## config.mk

```make
export PLATFORM = asap7
export DESIGN_NAME = memmux_scanout
export DESIGN_NICKNAME = d
export VERILOG_FILES = /design/src/rtl/memmux_scanout.sv
export SDC_FILE = /design/constraint.sdc
export NUM_CORES = 1
export LEC_CHECK = 0
export BUFFER_PORTS_ARGS = -buffer_cell BUFx2_ASAP7_75t_R
export CORE_MARGIN = 1
export CORE_UTILIZATION = 45
export CORNER = BC
export CTS_BUF_LIST = BUFx16f_ASAP7_75t_R
export CTS_CLUSTER_SIZE = 28
export DETAILED_ROUTE_END_ITERATION = 10
export MAX_ROUTING_LAYER = M5
export PLACE_DENSITY_LB_ADDON = 0.25
export SETUP_SLACK_MARGIN = 15.0
export SLEW_MARGIN = 0
export SYNTH_ARGS = -nofsm -noshare
export SYNTH_HDL_FRONTEND = slang
export SYNTH_SLANG_ARGS = --single-unit
export TNS_END_PERCENT = 100
```

## constraint.sdc

```tcl
# times in ps, capacitances in fF
create_clock -name clk -period 390 [get_ports clk]
set_input_delay 39 -clock clk [delete_from_list [all_inputs] [get_ports clk]]
set_output_delay 39 -clock clk [all_outputs]
set_load 5 [all_outputs]
```

## src/rtl/memmux_scanout.sv

```systemverilog
// memmux_scanout
// Video-side reader for the double-buffered memory mux. Walks the video
// port one word at a time through a frame, presents each word on a
// valid/ready pixel stream, and owns the buffer select. The select only
// flips in the one-cycle frame-end state, and only when the frame writer
// is requesting a swap, so a frame is never read from two buffers.
//
// Per-word cadence: ISSUE (address out) -> LOAD (data returns, captured at
// the closing edge) -> SHOW (held until the consumer takes it).

module memmux_scanout #(
    parameter int ADDR_WIDTH = 8,
    parameter int DATA_WIDTH = 8,
    parameter int FRAME_LEN  = 256
) (
    input  logic                  clk,
    input  logic                  rst,
    input  logic                  enable,
    input  logic                  swap_req,
    output logic                  swap_ack,
    output logic                  switch,
    output logic [ADDR_WIDTH-1:0] mADDR_V,
    input  logic [DATA_WIDTH-1:0] mDATA_V,
    output logic [DATA_WIDTH-1:0] pix_data,
    output logic                  pix_valid,
    input  logic                  pix_ready,
    output logic                  frame_done,
    output logic [7:0]            repeat_cnt
);

    typedef enum logic [2:0] {
        ST_IDLE  = 3'd0,
        ST_ISSUE = 3'd1,
        ST_LOAD  = 3'd2,
        ST_SHOW  = 3'd3,
        ST_FEND  = 3'd4
    } state_t;

    // Last word index of a frame; the pointer stops here and never wraps,
    // which also covers FRAME_LEN == 2**ADDR_WIDTH.
    localparam logic [ADDR_WIDTH-1:0] LAST_ADDR = ADDR_WIDTH'(FRAME_LEN - 1);
    localparam logic [ADDR_WIDTH-1:0] ZERO_ADDR = {ADDR_WIDTH{1'b0}};
    localparam logic [ADDR_WIDTH-1:0] ONE_ADDR  = ADDR_WIDTH'(1);

    // Saturating increment for the rescan counter: sticks at 255.
    function automatic logic [7:0] sat_inc8(input logic [7:0] v);
        logic [7:0] r;
        if (v == 8'hFF) begin
            r = 8'hFF;
        end else begin
            r = v + 8'd1;
        end
        return r;
    endfunction

    state_t                  state_q,      state_d;
    logic [ADDR_WIDTH-1:0]   addr_q,       addr_d;
    logic [ADDR_WIDTH-1:0]   maddr_q,      maddr_d;
    logic [DATA_WIDTH-1:0]   pix_data_q,   pix_data_d;
    logic                    pix_valid_q,  pix_valid_d;
    logic                    switch_q,     switch_d;
    logic                    swap_ack_q,   swap_ack_d;
    logic                    frame_done_q, frame_done_d;
    logic [7:0]              repeat_q,     repeat_d;

    // Next-state and next-output decode for the scanout sequencer.
    always_comb begin
        state_d      = state_q;
        addr_d       = addr_q;
        pix_data_d   = pix_data_q;
        pix_valid_d  = pix_valid_q;
        switch_d     = switch_q;
        swap_ack_d   = 1'b0;
        frame_done_d = 1'b0;
        repeat_d     = repeat_q;

        case (state_q)
            ST_IDLE: begin
                pix_valid_d = 1'b0;
                addr_d      = ZERO_ADDR;
                if (enable) begin
                    state_d = ST_ISSUE;
                end else begin
                    state_d = ST_IDLE;
                end
            end

            ST_ISSUE: begin
                // Address is already on the port; memory answers next cycle.
                state_d = ST_LOAD;
            end

            ST_LOAD: begin
                pix_data_d  = mDATA_V;
                pix_valid_d = 1'b1;
                state_d     = ST_SHOW;
            end

            ST_SHOW: begin
                if (pix_valid_q && pix_ready) begin
                    pix_valid_d = 1'b0;
                    if (addr_q == LAST_ADDR) begin
                        state_d = ST_FEND;
                    end else begin
                        addr_d  = addr_q + ONE_ADDR;
                        state_d = ST_ISSUE;
                    end
                end else begin
                    // Backpressure: hold word, address and valid.
                    state_d = ST_SHOW;
                end
            end

            ST_FEND: begin
                frame_done_d = 1'b1;
                addr_d       = ZERO_ADDR;
                // Only place the buffer select may change: no word in flight.
                if (swap_req) begin
                    switch_d   = ~switch_q;
                    swap_ack_d = 1'b1;
                    repeat_d   = 8'd0;
                end else begin
                    repeat_d   = sat_inc8(repeat_q);
                end
                if (enable) begin
                    state_d = ST_ISSUE;
                end else begin
                    state_d = ST_IDLE;
                end
            end

            default: begin
                state_d     = ST_IDLE;
                addr_d      = ZERO_ADDR;
                pix_valid_d = 1'b0;
            end
        endcase
    end

    // Video address tracks the word pointer, parked at zero while idle.
    always_comb begin
        maddr_d = ZERO_ADDR;
        if (state_d == ST_IDLE) begin
            maddr_d = ZERO_ADDR;
        end else begin
            maddr_d = addr_d;
        end
    end

    // State and output registers; reset aborts any frame in flight.
    always_ff @(posedge clk) begin
        if (rst) begin
            state_q      <= ST_IDLE;
            addr_q       <= ZERO_ADDR;
            maddr_q      <= ZERO_ADDR;
            pix_data_q   <= {DATA_WIDTH{1'b0}};
            pix_valid_q  <= 1'b0;
            switch_q     <= 1'b0;
            swap_ack_q   <= 1'b0;
            frame_done_q <= 1'b0;
            repeat_q     <= 8'd0;
        end else begin
            state_q      <= state_d;
            addr_q       <= addr_d;
            maddr_q      <= maddr_d;
            pix_data_q   <= pix_data_d;
            pix_valid_q  <= pix_valid_d;
            switch_q     <= switch_d;
            swap_ack_q   <= swap_ack_d;
            frame_done_q <= frame_done_d;
            repeat_q     <= repeat_d;
        end
    end

    assign mADDR_V    = maddr_q;
    assign pix_data   = pix_data_q;
    assign pix_valid  = pix_valid_q;
    assign switch     = switch_q;
    assign swap_ack   = swap_ack_q;
    assign frame_done = frame_done_q;
    assign repeat_cnt = repeat_q;

endmodule
```

## asap7_excerpts/config.mk

```make
# From asap7/config.mk (excerpt)
# A value set with ?= is a default, which the design's own settings replace.
export DONT_USE_CELLS          = *x1p*_ASAP7* *xp*_ASAP7*
export DONT_USE_CELLS          += SDF* ICG*
export PLACE_DENSITY ?= 0.60
export MIN_ROUTING_LAYER       ?= M2
export MIN_CLK_ROUTING_LAYER   ?= M4
export MAX_ROUTING_LAYER       ?= M7
```

## asap7_excerpts/tech.lef

```lef
# From asap7/lef/asap7_tech_1x_201209.lef (excerpt)
LAYER M1
  TYPE ROUTING ;
  DIRECTION VERTICAL ;
  PITCH 0.036 ;
  WIDTH 0.018 ;
END M1
LAYER M2
  TYPE ROUTING ;
  DIRECTION HORIZONTAL ;
  WIDTH 0.018 ;
  PITCH 0.045 0.036 ;
END M2
LAYER M3
  TYPE ROUTING ;
  DIRECTION VERTICAL ;
  PITCH 0.036 ;
  WIDTH 0.018 ;
END M3
LAYER M4
  TYPE ROUTING ;
  DIRECTION HORIZONTAL ;
  PITCH 0.048 ;
  WIDTH 0.024 ;
END M4
LAYER M5
  TYPE ROUTING ;
  DIRECTION VERTICAL ;
  PITCH 0.048 ;
  WIDTH 0.024 ;
END M5
LAYER M6
  TYPE ROUTING ;
  DIRECTION HORIZONTAL ;
  PITCH 0.064 ;
  WIDTH 0.032 ;
END M6
LAYER M7
  TYPE ROUTING ;
  DIRECTION VERTICAL ;
  PITCH 0.064 ;
  WIDTH 0.032 ;
  TYPE ROUTING ;
  DIRECTION VERTICAL ;
END M7
# From asap7/lef/asap7sc7p5t_28_R_1x_220121a.lef (excerpt)
SITE asap7sc7p5t
  CLASS CORE ;
  SIZE 0.054 BY 0.270 ;
END asap7sc7p5t
```

## asap7_excerpts/setRC.tcl

```tcl
# From asap7/setRC.tcl (excerpt)
# kohm/um and fF/um, for estimates until the routed wires are extracted.
set_layer_rc -layer M2 -resistance 4.62311E-02 -capacitance 1.84542E-01
set_layer_rc -layer M3 -resistance 3.63251E-02 -capacitance 1.53955E-01
set_layer_rc -layer M4 -resistance 2.03083E-02 -capacitance 1.89434E-01
set_layer_rc -layer M5 -resistance 1.93005E-02 -capacitance 1.71593E-01
set_layer_rc -layer M6 -resistance 1.18619E-02 -capacitance 1.76146E-01
set_layer_rc -layer M7 -resistance 1.25311E-02 -capacitance 1.47030E-01
set_wire_rc -signal -resistance 3.23151E-02 -capacitance 1.73323E-01
set_wire_rc -clock -resistance 5.13971E-02 -capacitance 1.44549E-01
```

## asap7_excerpts/cells.lib

```liberty
/* Parts of the Liberty data used for synthesis and timing (excerpt, values as in the source).
   Cells: for some kinds of gate, the type with the most instances after synthesis of run 1. It also
   covers part of the worst setup path after synthesis of run 1. Delay tables are given for some
   arcs of that path, cut to the rows and columns near its slews and loads. Of an arc's conditions,
   only those that set its delay on the path are kept. Units and nominal conditions, the same in
   each file, are given once. Everything else is left out. */
/* asap7/lib/NLDM/asap7sc7p5t_INVBUF_RVT_FF_nldm_220122.lib.gz */
library (asap7sc7p5t_INVBUF_RVT_FF_nldm_211120) {
  delay_model : table_lookup;
  capacitive_load_unit (1,ff);
  leakage_power_unit : "1pW";
  time_unit : "1ps";
  voltage_unit : "1V";
  nom_temperature : 0;
  nom_voltage : 0.77;
  operating_conditions (PVT_0P77V_0C) {
    process : 1;
    temperature : 0;
    voltage : 0.77;
  }
  lu_table_template (delay_template_7x7_x1) {
    variable_1 : input_net_transition;
    variable_2 : total_output_net_capacitance;
  }
  cell (BUFx2_ASAP7_75t_R) {
    area : 0.0729;
    leakage_power () {
      value : 86.9786;
    }
    pin (Y) {
      direction : output;
      function : "A";
    }
    pin (A) {
      direction : input;
      capacitance : 0.577042;
    }
  }
  cell (BUFx6f_ASAP7_75t_R) {
    area : 0.1458;
    pin (Y) {
      direction : output;
      function : "A";
      timing () {
        related_pin : "A";
        timing_sense : positive_unate;
        timing_type : combinational;
        cell_fall (delay_template_7x7_x1) {
          index_1 ("10, 20");
          index_2 ("2.88, 5.76, 11.52");
          values ( \
            "13.3651, 14.9841, 17.745", \
            "16.4406, 18.0847, 20.795" \
          );
        }
      }
    }
    pin (A) {
      direction : input;
      capacitance : 1.33316;
    }
  }
  cell (INVx1_ASAP7_75t_R) {
    area : 0.04374;
    leakage_power () {
      value : 32.6162;
    }
    pin (Y) {
      direction : output;
      function : "!A";
    }
    pin (A) {
      direction : input;
      capacitance : 0.683716;
    }
  }
}
/* asap7/lib/NLDM/asap7sc7p5t_OA_RVT_FF_nldm_211120.lib.gz */
library (asap7sc7p5t_OA_RVT_FF_nldm_211120) {
  lu_table_template (delay_template_7x7_x1) {
    variable_1 : input_net_transition;
    variable_2 : total_output_net_capacitance;
  }
  cell (OA211x2_ASAP7_75t_R) {
    area : 0.11664;
    leakage_power () {
      value : 109.87;
    }
    pin (Y) {
      direction : output;
      function : "(A1 * B * C) + (A2 * B * C)";
      timing () {
        related_pin : "B";
        timing_sense : positive_unate;
        timing_type : combinational;
        when : "(A1 * A2 * C)";
        cell_fall (delay_template_7x7_x1) {
          index_1 ("5, 10, 20");
          index_2 ("1.44, 2.88");
          values ( \
            "25.5709, 28.4498", \
            "27.1545, 30.0301", \
            "30.2822, 33.1619" \
          );
        }
      }
      timing () {
        related_pin : "C";
        timing_sense : positive_unate;
        timing_type : combinational;
        when : "(A1 * A2 * B)";
        cell_fall (delay_template_7x7_x1) {
          index_1 ("5, 10, 20");
          index_2 ("1.44, 2.88");
          values ( \
            "27.1437, 30.0481", \
            "28.6706, 31.5883", \
            "31.9513, 34.8739" \
          );
        }
      }
    }
    pin (A1) {
      direction : input;
      capacitance : 0.541166;
    }
    pin (A2) {
      direction : input;
      capacitance : 0.570419;
    }
    pin (B) {
      direction : input;
      capacitance : 0.437017;
    }
    pin (C) {
      direction : input;
      capacitance : 0.447261;
    }
  }
}
/* asap7/lib/NLDM/asap7sc7p5t_SIMPLE_RVT_FF_nldm_211120.lib.gz */
library (asap7sc7p5t_SIMPLE_RVT_FF_nldm_250407) {
  lu_table_template (delay_template_7x7) {
    variable_1 : input_net_transition;
    variable_2 : total_output_net_capacitance;
  }
  cell (NAND2x1_ASAP7_75t_R) {
    area : 0.08748;
    cell_leakage_power : 73.0228;
    leakage_power () {
      value : 73.0228;
    }
    pin (Y) {
      direction : output;
      function : "(!A) + (!B)";
    }
    pin (A) {
      direction : input;
      capacitance : 1.07898;
    }
    pin (B) {
      direction : input;
      capacitance : 1.08055;
    }
  }
  cell (OR3x1_ASAP7_75t_R) {
    area : 0.08748;
    pin (Y) {
      direction : output;
      function : "(A) + (B) + (C)";
      timing () {
        related_pin : "A";
        timing_sense : positive_unate;
        timing_type : combinational;
        cell_fall (delay_template_7x7) {
          index_1 ("5, 10");
          index_2 ("1.44, 2.88");
          values ( \
            "20.5635, 24.8166", \
            "21.7854, 26.045" \
          );
        }
      }
    }
    pin (A) {
      direction : input;
      capacitance : 0.653695;
    }
    pin (B) {
      direction : input;
      capacitance : 0.613187;
    }
    pin (C) {
      direction : input;
      capacitance : 0.646268;
    }
  }
  cell (OR4x1_ASAP7_75t_R) {
    area : 0.10206;
    pin (Y) {
      direction : output;
      function : "(A) + (B) + (C) + (D)";
      timing () {
        related_pin : "B";
        timing_sense : positive_unate;
        timing_type : combinational;
        cell_fall (delay_template_7x7) {
          index_1 ("5, 10");
          index_2 ("0.72, 1.44, 2.88");
          values ( \
            "23.7375, 26.6206, 31.3224", \
            "24.6858, 27.5613, 32.2623" \
          );
        }
      }
    }
    pin (A) {
      direction : input;
      capacitance : 0.65693;
    }
    pin (B) {
      direction : input;
      capacitance : 0.613645;
    }
    pin (C) {
      direction : input;
      capacitance : 0.612334;
    }
    pin (D) {
      direction : input;
      capacitance : 0.630443;
    }
  }
  cell (OR5x1_ASAP7_75t_R) {
    area : 0.11664;
    pin (Y) {
      direction : output;
      function : "(A) + (B) + (C) + (D) + (E)";
      timing () {
        related_pin : "E";
        timing_sense : positive_unate;
        timing_type : combinational;
        cell_fall (delay_template_7x7) {
          index_1 ("5, 10");
          index_2 ("0.72, 1.44");
          values ( \
            "31.5083, 34.6834", \
            "32.3439, 35.5111" \
          );
        }
      }
    }
    pin (A) {
      direction : input;
      capacitance : 0.56734;
    }
    pin (B) {
      direction : input;
      capacitance : 0.522478;
    }
    pin (C) {
      direction : input;
      capacitance : 0.520474;
    }
    pin (D) {
      direction : input;
      capacitance : 0.52088;
    }
    pin (E) {
      direction : input;
      capacitance : 0.561649;
    }
  }
}
/* asap7/lib/NLDM/asap7sc7p5t_SEQ_RVT_FF_nldm_220123.lib */
library (asap7sc7p5t_SEQ_RVT_FF_nldm_220123) {
  lu_table_template (delay_template_7x7) {
    variable_1 : input_net_transition;
    variable_2 : total_output_net_capacitance;
  }
  cell (DFFHQNx1_ASAP7_75t_R) {
    area : 0.2916;
    leakage_power () {
      value : 150.698;
    }
    pin (QN) {
      direction : output;
      function : "IQN";
      timing () {
        related_pin : "CLK";
        timing_sense : non_unate;
        timing_type : rising_edge;
        cell_fall (delay_template_7x7) {
          index_1 ("5, 10");
          index_2 ("0.72, 1.44, 2.88");
          values ( \
            "32.221, 35.789, 41.5655", \
            "33.746, 37.3171, 43.095" \
          );
        }
      }
    }
    pin (CLK) {
      direction : input;
      capacitance : 0.52201;
    }
    pin (D) {
      direction : input;
      capacitance : 0.62135;
    }
    ff (IQN,IQNN) {
      clocked_on : "CLK";
      next_state : "!D";
    }
  }
}
```

# Use of the excerpt's cells after synthesis of run 1
# synth_cell_usage
cell_type,n,area_um2
DFFHQNx1,39,11.372
INVx1,38,1.662
NAND2x1,14,1.225
BUFx2,14,1.021
OA211x2,13,1.516
OR4x1,12,1.225
OR3x1,12,1.050
BUFx6f,3,0.437
OR5x1,3,0.350
types not in the excerpt (19),71,7.786
all cells,219,27.644

# Slew, load and delay along the worst setup path after synthesis of run 1
# No wires, ideal clock.
# synth_path_start
kind,reg2reg
launch_clock_arrival_ps,0.0
# synth_arcs
cell_type,arc,edges,in_slew_ps,output_load_fF,arc_delay_ps,t_out_ps
DFFHQNx1,CLK->QN,rise->fall,0.0,1.33,33.7,33.7
BUFx6f,A->Y,fall->fall,16.7,5.58,16.9,50.7
OR4x1,B->Y,fall->fall,8.4,1.33,26.8,77.5
BUFx6f,A->Y,fall->fall,13.3,5.70,16.0,93.5
OR5x1,E->Y,fall->fall,8.4,0.43,30.8,124.3
OA211x2,B->Y,fall->fall,9.7,1.33,26.8,151.1
BUFx6f,A->Y,fall->fall,11.0,1.27,12.8,163.9
OR3x1,A->Y,fall->fall,4.5,2.14,22.5,186.4
OA211x2,C->Y,fall->fall,15.5,0.62,28.8,215.2
# synth_path_end
t_arrival_ps,215.2
t_required_ps,379.9
path_slack_ps,164.7

==> results of run 1 <==
[cell usage in the layout, fill, tap and decap left out, drive strengths merged, types with 7 or more instances in the layout]
cell type,netlist,layout
BUF,18,45
INV,38,41
DFFHQN,39,39
NAND2,14,14
AND3,13,13
OA211,13,13
OR3,12,12
OR4,12,12
OAI21,8,8
OA21,8,8
NOR2,8,8
AO21,7,7
[final cells by class]
cell class	instances	area [um2]	share of cell area
multi-input combinational	124	13.03	0.4025
sequential	39	11.37	0.3512
timing repair buffer	40	2.916	0.09005
inverter	38	1.662	0.05133
tap	56	1.633	0.05043
clock buffer	5	1.604	0.04953
clock inverter	3	0.1604	0.004953
[synthesized netlist by cell type (3+ instances only)]
library cell / count
OA211x2_ASAP7_75t_R: 13
OAI21x1_ASAP7_75t_R: 8
OR4x1_ASAP7_75t_R: 12
NOR2x1_ASAP7_75t_R: 8
OA21x2_ASAP7_75t_R: 8
AND4x1_ASAP7_75t_R: 3
NAND2x1_ASAP7_75t_R: 14
OR5x1_ASAP7_75t_R: 3
AND3x1_ASAP7_75t_R: 13
DFFHQNx1_ASAP7_75t_R: 39
BUFx6f_ASAP7_75t_R: 3
INVx1_ASAP7_75t_R: 38
AND2x2_ASAP7_75t_R: 5
AO21x1_ASAP7_75t_R: 7
OR3x1_ASAP7_75t_R: 12
AOI21x1_ASAP7_75t_R: 3
BUFx2_ASAP7_75t_R: 14
[through the flow]
step | cells | total power, mW | hold slack (ps) | area [um2] | utilization
4_1_cts | 305 | 0.5289 | 18.64 | 32.38 | 0.5508
3_5_place_dp | 297 | 0.3489 | 40.76 | 30.62 | 0.5208
6_report | 305 | 0.5267 | 17.97 | 32.38 | 0.5508
3_3_place_gp | 297 | 0.3488 | 40.48 | 30.62 | 0.5208
2_1_floorplan | 219 | 0.3313 | 34.79 | 27.64 | -
5_1_grt | 305 | 0.5397 | 18.91 | 32.38 | 0.5508
[power by group]
part	internal, mW	switching (mW)
sequential	0.182	0.0185
combinational	0.0603	0.0852
clock	0.119	0.0626
total	0.360	0.166
[worst min-delay path by stage]
| stage | to | slack, ps |
|---|---|---|
| 2_1_floorplan | state_q[1]$_SDFF_PP0_ | 35 |
| 3_3_place_gp | mADDR_V[3]$_SDFF_PP0_ | 40 |
| 3_5_place_dp | mADDR_V[3]$_SDFF_PP0_ | 41 |
| 4_1_cts | swap_ack$_SDFF_PP0_ | 19 |
| 5_1_grt | swap_ack$_SDFF_PP0_ | 19 |
| 6_report | swap_ack$_SDFF_PP0_ | 18 |
[state kept, by name, indices dropped and copies added, names as in the netlist]
signal / flops
addr_q: 8
frame_done: 1
mADDR_V: 8
pix_data: 8
pix_valid: 1
repeat_cnt: 8
state_q: 3
swap_ack: 1
switch: 1
[cell families (layout without fill, tap and decap cells)]
| kind of cell | Yosys count | count (layout) | synth area share |
|---|---|---|---|
| and+or+nand+nor | 74 | 74 | 0.2532 |
| AOI/OAI and AO/OA | 48 | 48 | 0.2068 |
| buffers and inverters | 56 | 86 | 0.1171 |
| DFF | 39 | 39 | 0.4114 |
| xor gates and xnor gates | 2 | 2 | 0.01160 |
[metal layers]
layer / global-route usage / vias up / share of wire
M7: - / - / 0
M6: - / 0 / 0
M5: 0.01951 / 0 / 0.030
M4: 0.01789 / 24 / 0.052
M3: 0.1057 / 85 / 0.45
M2: 0.1536 / 979 / 0.47
M1: - / 799 / -
==> qor.log, run 1 <==
qor: synth.synth_seq_area_share 0.4114
qor: critical_path.critical_path_class reg2reg
qor: critical_path.crit_chain OR4x1 -> OR5x1 -> OA211x2 -> OR3x1 -> OA211x2
qor: critical_path.crit_reg_reg_startpoint addr_q[4]$_SDFF_PP0_
qor: synth.ys_warn_count 1
qor: route.route.layer.m2.wl 217 um
qor: timing.fmax 4.411 GHz
qor: synth.synth.avg_cell_area 0.1262 um2
qor: finish.layout-drive-gt1-share 0.3092
qor: route.wl 466 um
qor: critical_path.crit_path_end mADDR_V[0]$_SDFF_PP0_
qor: timing.totalNegativeSetupSlack 0 ps
qor: synth.synth_cell_types 28
qor: critical_path.critical_path_arrival 254 ps
qor: min_path.hold_class in2reg
qor: timing.hold_viol 0
qor: synth.synth_ff_type DFFHQNx1_ASAP7_75t_R
qor: run_status.run_status completed
qor: min_path.min_path_cells 2
qor: clock_network.cts.sink_count 39
qor: pwr.power_density 16270 nW/um2
qor: synth.netlist_top_cells_area DFFHQNx1_ASAP7_75t_R, INVx1_ASAP7_75t_R, OA211x2_ASAP7_75t_R, NAND2x1_ASAP7_75t_R, OR4x1_ASAP7_75t_R
qor: place.post-dp-hpwl 338.8 um
qor: place.placement.io_buffers 40
qor: critical_path.critical_path.top_delay_family simple AND/OR/NAND/NOR gates
qor: die.initial_core_util 0.4702
qor: clock_network.cts_max_path_buffers 2
qor: finish.fillers 334
qor: grt.grt_first_pass_wirelength 775 um
qor: synth.synth.top_cell.area_share 0.4114
qor: flow_run.max_cap_violations 0
qor: grt.grt_pass1_vias 1791
qor: critical_path.cp_common_cell OA211x2_ASAP7_75t_R
qor: route.drt.antenna.violating_nets 0
qor: pwr.power_leakage 19.22 nW
qor: critical_path.worst_setup_path_end_kind flip-flop
qor: die.placeableCoreArea 58.79 um2
qor: critical_path.worstSetupStartpointType flip-flop
qor: route.drt_iter0_markers 54
qor: route.viasPerCell 6.187
qor: timing.post-route-period-util 0.5813
qor: timing.max-slew-margin-rel 0.6951
qor: die.die_area 96.77 um2
qor: synth.syn-instance-count 219
qor: critical_path.worst_path_slowest_cell DFFHQNx1_ASAP7_75t_R
qor: timing.finalWorstPathRequiredPeriod 226.7 ps
qor: critical_path.setup.reg_to_reg.worst_slack 163 ps
qor: critical_path.crit_start addr_q[4]$_SDFF_PP0_
qor: timing.timing_max_transition_violations_final 0
qor: grt.track_usage 0.07876
qor: clock_network.path_clk_slew 9 ps
qor: route.m4_wirelength 24 um
qor: synth.share_of_synthesized_registers_carrying_an_async_set_or_reset 0
qor: die.die-height 9.837 um
qor: timing.grt_setup_unrepaired false
qor: clock_network.cts.hold.buffers_added 0
qor: place.placement_stage_worst_setup_slack 154.2 ps
qor: route.wl_m3 208 um
qor: critical_path.worst-endpoint-required 418 ps
qor: timing.finalSetupViolCount 0
qor: finish.antennaDiodeCount 0
qor: clock_network.htreeDepth 2
qor: die.floorplan.io_pins 41
qor: critical_path.worstReg2RegEnd mADDR_V[0]$_SDFF_PP0_
qor: critical_path.critPathMaxFanout 8
qor: finish.numnets_final 261
qor: die.die_w 9.837 um
qor: route.routed_wire_length_per_instance 1.528 um
qor: critical_path.cp.depth 5
qor: route.drt_pass1_iterations 3
qor: grt.pin_count_of_the_biggest_net_entering_global_routing 22
qor: finish.area_growth_syn_to_layout 17.14%
qor: clock_network.clk_latency 32 ps
qor: clock_network.tritoncts done
qor: synth.area_leader_netlist DFFHQNx1_ASAP7_75t_R
qor: timing.setup_ws 163.3 ps
qor: clock_network.setup_buffers_after_cts 0
qor: synth.synth-seq-cells 39
qor: die.floorplan.rows 28
qor: critical_path.critPathMaxStageDelay 53 ps
qor: pwr.vdd.ir_drop.worst 3.728 mV
qor: clock_network.tritoncts.num_buffers 5
qor: route.drc 0
qor: timing.clock-skew-final 3.199 ps
qor: place.gpl.final_weighted_congestion 0.5619
qor: synth.synth_nets 232
qor: synth.mappedNetlistArea 27.64 um2
qor: timing.max_slew.worst_pin.slew 97.56 ps
qor: critical_path.timing.reg2reg.worst_path_depth 5
qor: min_path.min-delay-start swap_req
qor: grt.globalRoute.totalOverflow 0
qor: critical_path.cp.buffers_inverters 0
qor: route.dr_total_vias 1887
qor: clock_network.cts_resized 0
qor: clock_network.clock-root-buffer BUFx16f_ASAP7_75t_R
Note: power is estimated with default switching activity, not from simulation.
==> run 2: changes to the inputs <==
==> constraint.sdc (replaced) <==
# times in ps, capacitances in fF
create_clock -name clk -period 230 [get_ports clk]
set_input_delay 23 -clock clk [delete_from_list [all_inputs] [get_ports clk]]
set_output_delay 23 -clock clk [all_outputs]
set_load 5 [all_outputs]
==> run 2 against run 1 <==
Clock power up 93%. Global-route usage grew 0.32 points. Core utilization rose by 1.9 points. Non-clock buffer count is 10 higher. Routed wire length up 6.7%. Total power increased by 79%. Count of clock-buffer cells in the layout is 1 higher. Critical path type unchanged. Critical endpoint unchanged.
==> qor.log, run 2 (synthesis results as in run 1) <==
qor: die.floorplan.io_pins 41 [unchanged]
qor: critical_path.critPathMaxStageDelay 46 ps [was 53 ps]
qor: finish.finalCoreUtilization 0.5702 [was 0.5508]
qor: critical_path.worst_path_slowest_cell DFFHQNx1_ASAP7_75t_R [unchanged]
qor: grt.pin_count_of_the_biggest_net_entering_global_routing 21 [was 22]
qor: timing.totalNegativeSetupSlack 0 ps [unchanged]
qor: critical_path.critical_path_class reg2reg [unchanged]
qor: grt.globalRoute.totalOverflow 0 [unchanged]
qor: die.floorplan.rows 28 [unchanged]
qor: timing.grt_setup_unrepaired false [unchanged]
qor: clock_network.cts.hold.buffers_added 0 [unchanged]
qor: pwr.power.switching 0.2890 mW [was 0.1662 mW]
qor: critical_path.critical_path_arrival 232 ps [was 254 ps]
qor: finish.antennaDiodeCount 0 [unchanged]
qor: finish.most_frequent_standard_cell_in_the_layout_excluding_fill_and_tap_cells BUFx2_ASAP7_75t_R [unchanged]
qor: critical_path.cp_common_cell OA211x2_ASAP7_75t_R [unchanged]
qor: die.die-height 9.837 um [unchanged]
qor: critical_path.worstSetupStartpointType flip-flop [unchanged]
qor: timing.hold_slack 2.890 ps [was 17.97 ps]
qor: min_path.holdPathEnd swap_ack$_SDFF_PP0_ [unchanged]
qor: timing.finalWorstPathRequiredPeriod 204.7 ps [was 226.7 ps]
qor: clock_network.setup_buffers_after_cts 0 [unchanged]
qor: clock_network.cts_max_path_buffers 2 [unchanged]
qor: route.drc 0 [unchanged]
qor: route.drt.antenna.violating_nets 0 [unchanged]
qor: route.drt_iter0_markers 63 [was 54]
qor: run_status.run_status completed [unchanged]
qor: finish.layout-drive-gt1-share 0.3359 [was 0.3092]
qor: clock_network.cts_resized 0 [unchanged]
qor: pwr.power.clock.fraction 0.369 [was 0.344]
qor: place.gpl.final_weighted_congestion 0.5442 [was 0.5619]
qor: clock_network.clk_latency 32 ps [about the same]
qor: critical_path.critPathMaxFanout 4 [was 8]
qor: die.die_area 96.77 um2 [unchanged]
qor: grt.track_usage 0.08196 [was 0.07876]
qor: place.post-dp-hpwl 355.2 um [was 338.8 um]
qor: clock_network.htreeDepth 2 [unchanged]
qor: finish.layout.cells.most_common_list BUFx2_ASAP7_75t_R, INVx1_ASAP7_75t_R, DFFHQNx1_ASAP7_75t_R, NAND2x1_ASAP7_75t_R [unchanged]
qor: min_path.min-delay-start swap_req [unchanged]
qor: critical_path.worst-endpoint-required 258 ps [was 418 ps]
qor: critical_path.setup.reg_to_reg.worst_slack 25 ps [was 163 ps]
qor: finish.fillers 319 [was 334]
qor: clock_network.cts.sink_count 39 [unchanged]
qor: route.viasPerCell 6.349 [was 6.187]
qor: pwr.vdd.ir_drop.worst 8.238 mV [was 3.728 mV]
qor: critical_path.worstReg2RegEnd mADDR_V[0]$_SDFF_PP0_ [unchanged]
qor: pwr.sequentialPowerShare 0.359 [was 0.380]
qor: timing.clock-skew-final 2.354 ps [was 3.199 ps]
qor: critical_path.crit_reg_reg_startpoint addr_q[2]$_SDFF_PP0_ [was addr_q[4]$_SDFF_PP0_]
qor: timing.post-route-period-util 0.8899 [was 0.5813]
qor: route.m4_wirelength 32 um [was 24 um]
qor: grt.grt_first_pass_wirelength 804 um [was 775 um]
qor: route.dr_total_vias 2000 [was 1887]
qor: pwr.power.switching_fraction 0.3058 [was 0.3156]
qor: pwr.combinationalPowerShare 0.272 [was 0.276]
qor: route.routed_wire_length_per_instance 1.578 um [was 1.528 um]
qor: timing.fmax 4.886 GHz [was 4.411 GHz]
qor: clock_network.clock-root-buffer BUFx16f_ASAP7_75t_R [unchanged]
qor: flow_run.max_cap_violations 0 [unchanged]
qor: finish.numnets_final 271 [was 261]
qor: finish.area_growth_syn_to_layout 21.25% [was 17.14%]
qor: timing.hold_viol 0 [unchanged]
qor: route.wl 497 um [was 466 um]
qor: critical_path.worst_setup_path_end_kind flip-flop [unchanged]
qor: finish.multiInputGateArea 13.03 um2 [unchanged]
qor: pwr.design_power_total 0.9451 mW [was 0.5267 mW]
qor: pwr.p_int 0.6561 mW [was 0.3605 mW]
qor: route.routed.top_layer M5 [unchanged]
qor: timing.max-slew-margin-rel 0.6873 [was 0.6951]
qor: timing.max_slew.worst_pin.slew 100.1 ps [was 97.56 ps]
qor: route.route.layer.m2.wl 230 um [was 217 um]
qor: clock_network.tritoncts.num_buffers 5 [unchanged]
qor: die.initial_core_util 0.4702 [unchanged]
qor: die.die_w 9.837 um [unchanged]
qor: grt.grt_pass1_vias 1818 [was 1791]
qor: critical_path.crit_chain OR4x1 -> OR5x1 -> OA211x2 -> OR3x1 -> OA211x2 [unchanged]
qor: min_path.hold_class in2reg [unchanged]
qor: timing.timing_max_transition_violations_final 0 [unchanged]
qor: place.placement.io_buffers 40 [unchanged]
qor: clock_network.path_clk_slew 9 ps [about the same]
qor: finish.regArea 11.37 um2 [unchanged]
qor: pwr.power_leakage 20.91 nW [was 19.22 nW]
qor: die.placeableCoreArea 58.79 um2 [unchanged]
qor: pwr.power_density 28200 nW/um2 [was 16270 nW/um2]
qor: route.wl_m3 217 um [was 208 um]
qor: timing.finalSetupViolCount 0 [unchanged]
qor: min_path.min_path_cells 2 [unchanged]
qor: critical_path.timing.reg2reg.worst_path_depth 5 [unchanged]
qor: clock_network.tritoncts done [unchanged]
qor: route.drt_pass1_iterations 3 [unchanged]
run 2: cell count changes in the layout (fill, tap and decap cells not counted), sizes merged:
cell  change
BUF      +11
INV       -1
run 2: cell type report:
cell class,instances,share of cell area
inverters,38,0.04959
multi-input cells,124,0.3889
clock buffers,6,0.05742
repair buffers,50,0.1131
well taps,56,0.04872
flip-flops and latches,39,0.3393
clock inverters,2,0.003045
run 2: critical path, delay by kind of cell, from the launching register on:
| kind | cells | cell delay [ps] |
|---|---|---|
| flip-flops | 1 | 46 |
| AO/OA/AOI/OAI | 2 | 58 |
| AND/OR/NAND/NOR | 3 | 96 |
run 2: per-stage QoR:
stage          cells  setup slack [ps]  cell area (um2)
2_1_floorplan    219             4.724            27.64
3_3_place_gp     307             25.13            31.49
3_5_place_dp     307             23.31            31.49
4_1_cts          315             26.92            33.52
5_1_grt          315             21.34            33.52
6_report         315             25.33            33.52
run 2: metal layers:
| metal | vias up | global-route usage |
|---|---|---|
| M7 | - | - |
| M6 | 0 | - |
| M5 | 0 | 0.01951 |
| M4 | 22 | 0.01873 |
| M3 | 97 | 0.1102 |
| M2 | 1062 | 0.1604 |
| M1 | 819 | - |
run 2: how the worst max path moves through the flow:
stage                               startpoint               endpoint  depth (start not counted)
after floorplan           addr_q[5]$_SDFF_PP0_   addr_q[0]$_SDFF_PP0_                          8
after global placement    addr_q[2]$_SDFF_PP0_   addr_q[0]$_SDFF_PP0_                          5
after detailed placement  addr_q[2]$_SDFF_PP0_  mADDR_V[0]$_SDFF_PP0_                          5
after CTS                 addr_q[2]$_SDFF_PP0_  mADDR_V[0]$_SDFF_PP0_                          5
after global routing      addr_q[2]$_SDFF_PP0_  mADDR_V[0]$_SDFF_PP0_                          5
final                     addr_q[2]$_SDFF_PP0_  mADDR_V[0]$_SDFF_PP0_                          5
run 2: power by group through the flow:
| stage | Combinational (mW) | Sequential [mW] | Clock [mW] |
|---|---|---|---|
| after floorplan | 0.233 | 0.328 | 0 |
| after global placement | 0.255 | 0.345 | 0 |
| after detailed placement | 0.256 | 0.345 | 0 |
| after CTS | 0.258 | 0.339 | 0.351 |
| after global routing | 0.269 | 0.341 | 0.357 |
| final | 0.257 | 0.339 | 0.349 |
==> run 3: changes to the inputs <==
--- a/config.mk
+++ b/config.mk
@@ -5,7 +5,9 @@
 export SDC_FILE = /design/constraint.sdc
 export NUM_CORES = 1
 export LEC_CHECK = 0
+export ABC_AREA = 1
 export BUFFER_PORTS_ARGS = -buffer_cell BUFx2_ASAP7_75t_R
+export CAP_MARGIN = 20
 export CORE_MARGIN = 1
 export CORE_UTILIZATION = 45
 export CORNER = BC
==> run 3 against run 2 <==
Global-route usage decreased by 0.12 points. Clock power shrank 13%. Die area is 5.6% higher. Largest cell class unchanged. Clock skew hardly changed. Core utilization down 0.64 points. Fmax rose by 18%. Final cell count grew 5.1%. Count of clock-buffer cells in the layout fell by 1. Sequential cell count unchanged.
==> qor.log, run 3 <==
qor: pwr.sequentialPowerShare 0.411 [was 0.359]
qor: synth.netlist_top_cells_area DFFHQNx1_ASAP7_75t_R, AOI21x1_ASAP7_75t_R, OA21x2_ASAP7_75t_R, AO21x1_ASAP7_75t_R, NAND2x1_ASAP7_75t_R [was DFFHQNx1_ASAP7_75t_R, INVx1_ASAP7_75t_R, OA211x2_ASAP7_75t_R, NAND2x1_ASAP7_75t_R, OR4x1_ASAP7_75t_R]
qor: route.drt_pass1_iterations 3 [unchanged]
qor: synth.synth-seq-cells 39 [unchanged]
qor: synth.area_leader_netlist DFFHQNx1_ASAP7_75t_R [unchanged]
qor: finish.layout.cell_area.non_filler 35.52 um2 [was 33.52 um2]
qor: route.drt.antenna.violating_nets 0 [unchanged]
qor: route.routed_wire_length_per_instance 1.399 um [was 1.578 um]
qor: finish.antennaDiodeCount 0 [unchanged]
qor: grt.track_usage 0.08072 [was 0.08196]
qor: finish.area_growth_syn_to_layout 20.06% [was 21.25%]
qor: timing.finalSetupViolCount 0 [unchanged]
qor: timing.hold_viol 0 [unchanged]
qor: route.viasPerCell 5.640 [was 6.349]
qor: synth.share_of_synthesized_registers_carrying_an_async_set_or_reset 0 [unchanged]
qor: die.initial_core_util 0.4696 [was 0.4702]
qor: timing.totalNegativeSetupSlack 0 ps [unchanged]
qor: die.die_area 102.2 um2 [was 96.77 um2]
qor: synth.mappedNetlistArea 29.58 um2 [was 27.64 um2]
qor: synth.synth_cell_types 24 [was 28]
qor: synth.ys_warn_count 1 [unchanged]
qor: pwr.power.switching_fraction 0.2556 [was 0.3058]
qor: place.placement.io_buffers 40 [unchanged]
qor: clock_network.tritoncts done [unchanged]
qor: synth.synth-xor-area-share 0.02169 [was 0.01160]
qor: critical_path.worst_setup_path_end_kind flip-flop [unchanged]
qor: die.placeableCoreArea 63.00 um2 [was 58.79 um2]
qor: pwr.power.switching 0.1783 mW [was 0.2890 mW]
qor: place.placed_area 33.77 um2 [was 31.49 um2]
qor: pwr.power.clock.fraction 0.437 [was 0.369]
qor: clock_network.htreeDepth 2 [unchanged]
qor: route.drc 0 [unchanged]
qor: synth.combinational_family_with_the_most_area_after_synthesis compound AO/OA/AOI/OAI gates [was simple AND/OR/NAND/NOR gates]
qor: pwr.p_int 0.5193 mW [was 0.6561 mW]
qor: flow_run.max_cap_violations 0 [unchanged]
qor: finish.layout.cells.most_common_list BUFx2_ASAP7_75t_R, DFFHQNx1_ASAP7_75t_R, INVx1_ASAP7_75t_R, AOI21x1_ASAP7_75t_R, OA21x2_ASAP7_75t_R [was BUFx2_ASAP7_75t_R, INVx1_ASAP7_75t_R, DFFHQNx1_ASAP7_75t_R, NAND2x1_ASAP7_75t_R]
qor: clock_network.clock-root-buffer BUFx16f_ASAP7_75t_R [unchanged]
qor: min_path.hold_class in2reg [unchanged]
qor: synth.post_synth_and_or_nand_nor_area_fraction 0.2297 [was 0.2532]
qor: synth.synth_nets 243 [was 232]
qor: route.wl 463 um [was 497 um]
qor: grt.grt_pass1_vias 1863 [was 1818]
qor: timing.fmax 5.781 GHz [was 4.886 GHz]
qor: synth.synth_seq_area_share 0.3844 [was 0.4114]
qor: clock_network.cts_max_path_buffers 2 [unchanged]
qor: critical_path.worst-endpoint-required 248 ps [was 258 ps]
qor: pwr.design_power_total 0.6976 mW [was 0.9451 mW]
qor: route.dr_total_vias 1867 [was 2000]
qor: critical_path.worst_path_slowest_cell DFFHQNx1_ASAP7_75t_R [unchanged]
qor: die.floorplan.io_pins 41 [unchanged]
qor: place.gpl.final_weighted_congestion 0.5273 [was 0.5442]
qor: clock_network.cts.sink_count 39 [unchanged]
qor: synth.synth.top_cell.area_share 0.3844 [was 0.4114]
qor: place.post-dp-hpwl 356.8 um [was 355.2 um]
qor: run_status.run_status completed [unchanged]
qor: timing.post-route-period-util 0.7521 [was 0.8899]
qor: finish.layout-drive-gt1-share 0.4066 [was 0.3359]
qor: grt.globalRoute.totalOverflow 0 [unchanged]
qor: grt.pin_count_of_the_biggest_net_entering_global_routing 25 [was 21]
qor: timing.clock-skew-final 2.361 ps [was 2.354 ps]
qor: die.floorplan.rows 29 [was 28]
qor: synth.syn-instance-count 230 [was 219]
qor: pwr.combinationalPowerShare 0.152 [was 0.272]
qor: clock_network.cts.hold.buffers_added 0 [unchanged]
qor: timing.max_slew.worst_pin.slew 77.49 ps [was 100.1 ps]
qor: clock_network.clk_latency 32 ps [about the same]
qor: die.die_w 10.11 um [was 9.837 um]
qor: die.die-height 10.11 um [was 9.837 um]
qor: clock_network.setup_buffers_after_cts 0 [unchanged]
qor: timing.grt_setup_unrepaired false [unchanged]
qor: clock_network.tritoncts.num_buffers 5 [unchanged]
qor: timing.max-slew-margin-rel 0.7578 [was 0.6873]
qor: finish.most_frequent_standard_cell_in_the_layout_excluding_fill_and_tap_cells BUFx2_ASAP7_75t_R [unchanged]
qor: route.drt_iter0_markers 38 [was 63]
qor: timing.finalWorstPathRequiredPeriod 173.0 ps [was 204.7 ps]
qor: critical_path.critical_path_class reg2reg [unchanged]
qor: critical_path.critPathMaxStageDelay 42 ps [was 46 ps]
qor: finish.numnets_final 285 [was 271]
qor: synth.synth_ff_type DFFHQNx1_ASAP7_75t_R [unchanged]
qor: place.placement_stage_worst_setup_slack 58.70 ps [was 23.31 ps]
qor: synth.most_frequent_cell_after_synthesis DFFHQNx1_ASAP7_75t_R [unchanged]
qor: synth.netlist_top_cells_count DFFHQNx1_ASAP7_75t_R, INVx1_ASAP7_75t_R, AOI21x1_ASAP7_75t_R [was DFFHQNx1_ASAP7_75t_R, INVx1_ASAP7_75t_R, BUFx2_ASAP7_75t_R, NAND2x1_ASAP7_75t_R]
qor: finish.finalCoreUtilization 0.5638 [was 0.5702]
qor: synth.synth-compound-area-share 0.2711 [was 0.2068]
qor: critical_path.critPathMaxFanout 12 [was 4]
qor: critical_path.crit_chain INVx2 -> NOR2x2 -> NAND2x2 -> NAND2x2 -> AND2x4 -> NOR2x2 -> AOI21x1 [was OR4x1 -> OR5x1 -> OA211x2 -> OR3x1 -> OA211x2]
qor: pwr.power_leakage 22.32 nW [was 20.91 nW]
qor: pwr.vdd.ir_drop.worst 5.998 mV [was 8.238 mV]
qor: synth.synth_adder_area_share 0 [unchanged]
qor: clock_network.cts_resized 0 [unchanged]
qor: clock_network.path_clk_slew 8 ps [was 9 ps]
qor: critical_path.critical_path_arrival 191 ps [was 232 ps]
qor: timing.timing_max_transition_violations_final 0 [unchanged]
qor: pwr.power_density 19640 nW/um2 [was 28200 nW/um2]
qor: timing.setup_ws 57.01 ps [was 25.33 ps]
qor: grt.grt_first_pass_wirelength 812 um [was 804 um]
qor: critical_path.worstSetupStartpointType flip-flop [unchanged]
qor: synth.synth.avg_cell_area 0.1286 um2 [was 0.1262 um2]
## run 3: kinds of logic after synthesis
group                  after synthesis
AO/OA/AOI/OAI                       76
XOR/XNOR                             4
buffers and inverters               52
flip-flops                          39
AND/OR/NAND/NOR                     59
## run 3: critical path, delay by kind of cell (launching register included)
kind	cells	cell delay, ps
compound gates	1	9
flops	1	42
simple gates	5	86
buf+inv	1	21
## run 3: metrics by stage
stage          std cells  hold WS [ps]
2_1_floorplan        230         28.23
6_report             331         15.44
3_5_place_dp         323         46.03
5_1_grt              331         15.22
3_3_place_gp         323         46.07
4_1_cts              331         15.19
## run 3: worst paths after layout
path,start,end,slack (ps),cells after the start
worst max-delay path,state_q[2]$_SDFF_PP0_,addr_q[1]$_SDFF_PP0_,57,7
worst min-delay path,swap_req,swap_ack$_SDFF_PP0_,15,3
worst max register to register,state_q[2]$_SDFF_PP0_,addr_q[1]$_SDFF_PP0_,57,7
worst min register to register,switch$_SDFFE_PP0P_,switch$_SDFFE_PP0P_,47,1
## run 3: power groups by stage
| stage | clock network (mW) | registers, mW | logic, mW |
|---|---|---|---|
| 6_report | 0.305 | 0.287 | 0.106 |
| 5_1_grt | 0.316 | 0.287 | 0.111 |
| 4_1_cts | 0.308 | 0.287 | 0.107 |
| 3_5_place_dp | 0 | 0.293 | 0.107 |
| 3_3_place_gp | 0 | 0.293 | 0.106 |
| 2_1_floorplan | 0 | 0.292 | 0.0851 |
## run 3: routing by layer
layer,vias to the layer above,track usage,routed length (um)
M1,809,-,-
M2,957,0.1269,177
M3,68,0.1229,227
M4,33,0.02311,31
M5,0,0.03043,25
M6,0,-,0
M7,-,-,0
## run 3: final cells by class
cell class	instances	area, um2
inverters	46	2.245
repair buffers	41	3.003
multi-input cells	139	15.45
clock inverters	3	0.1458
fillers	387	27.48
flip-flops and latches	39	11.37
clock buffers	5	1.604
well taps	58	1.691
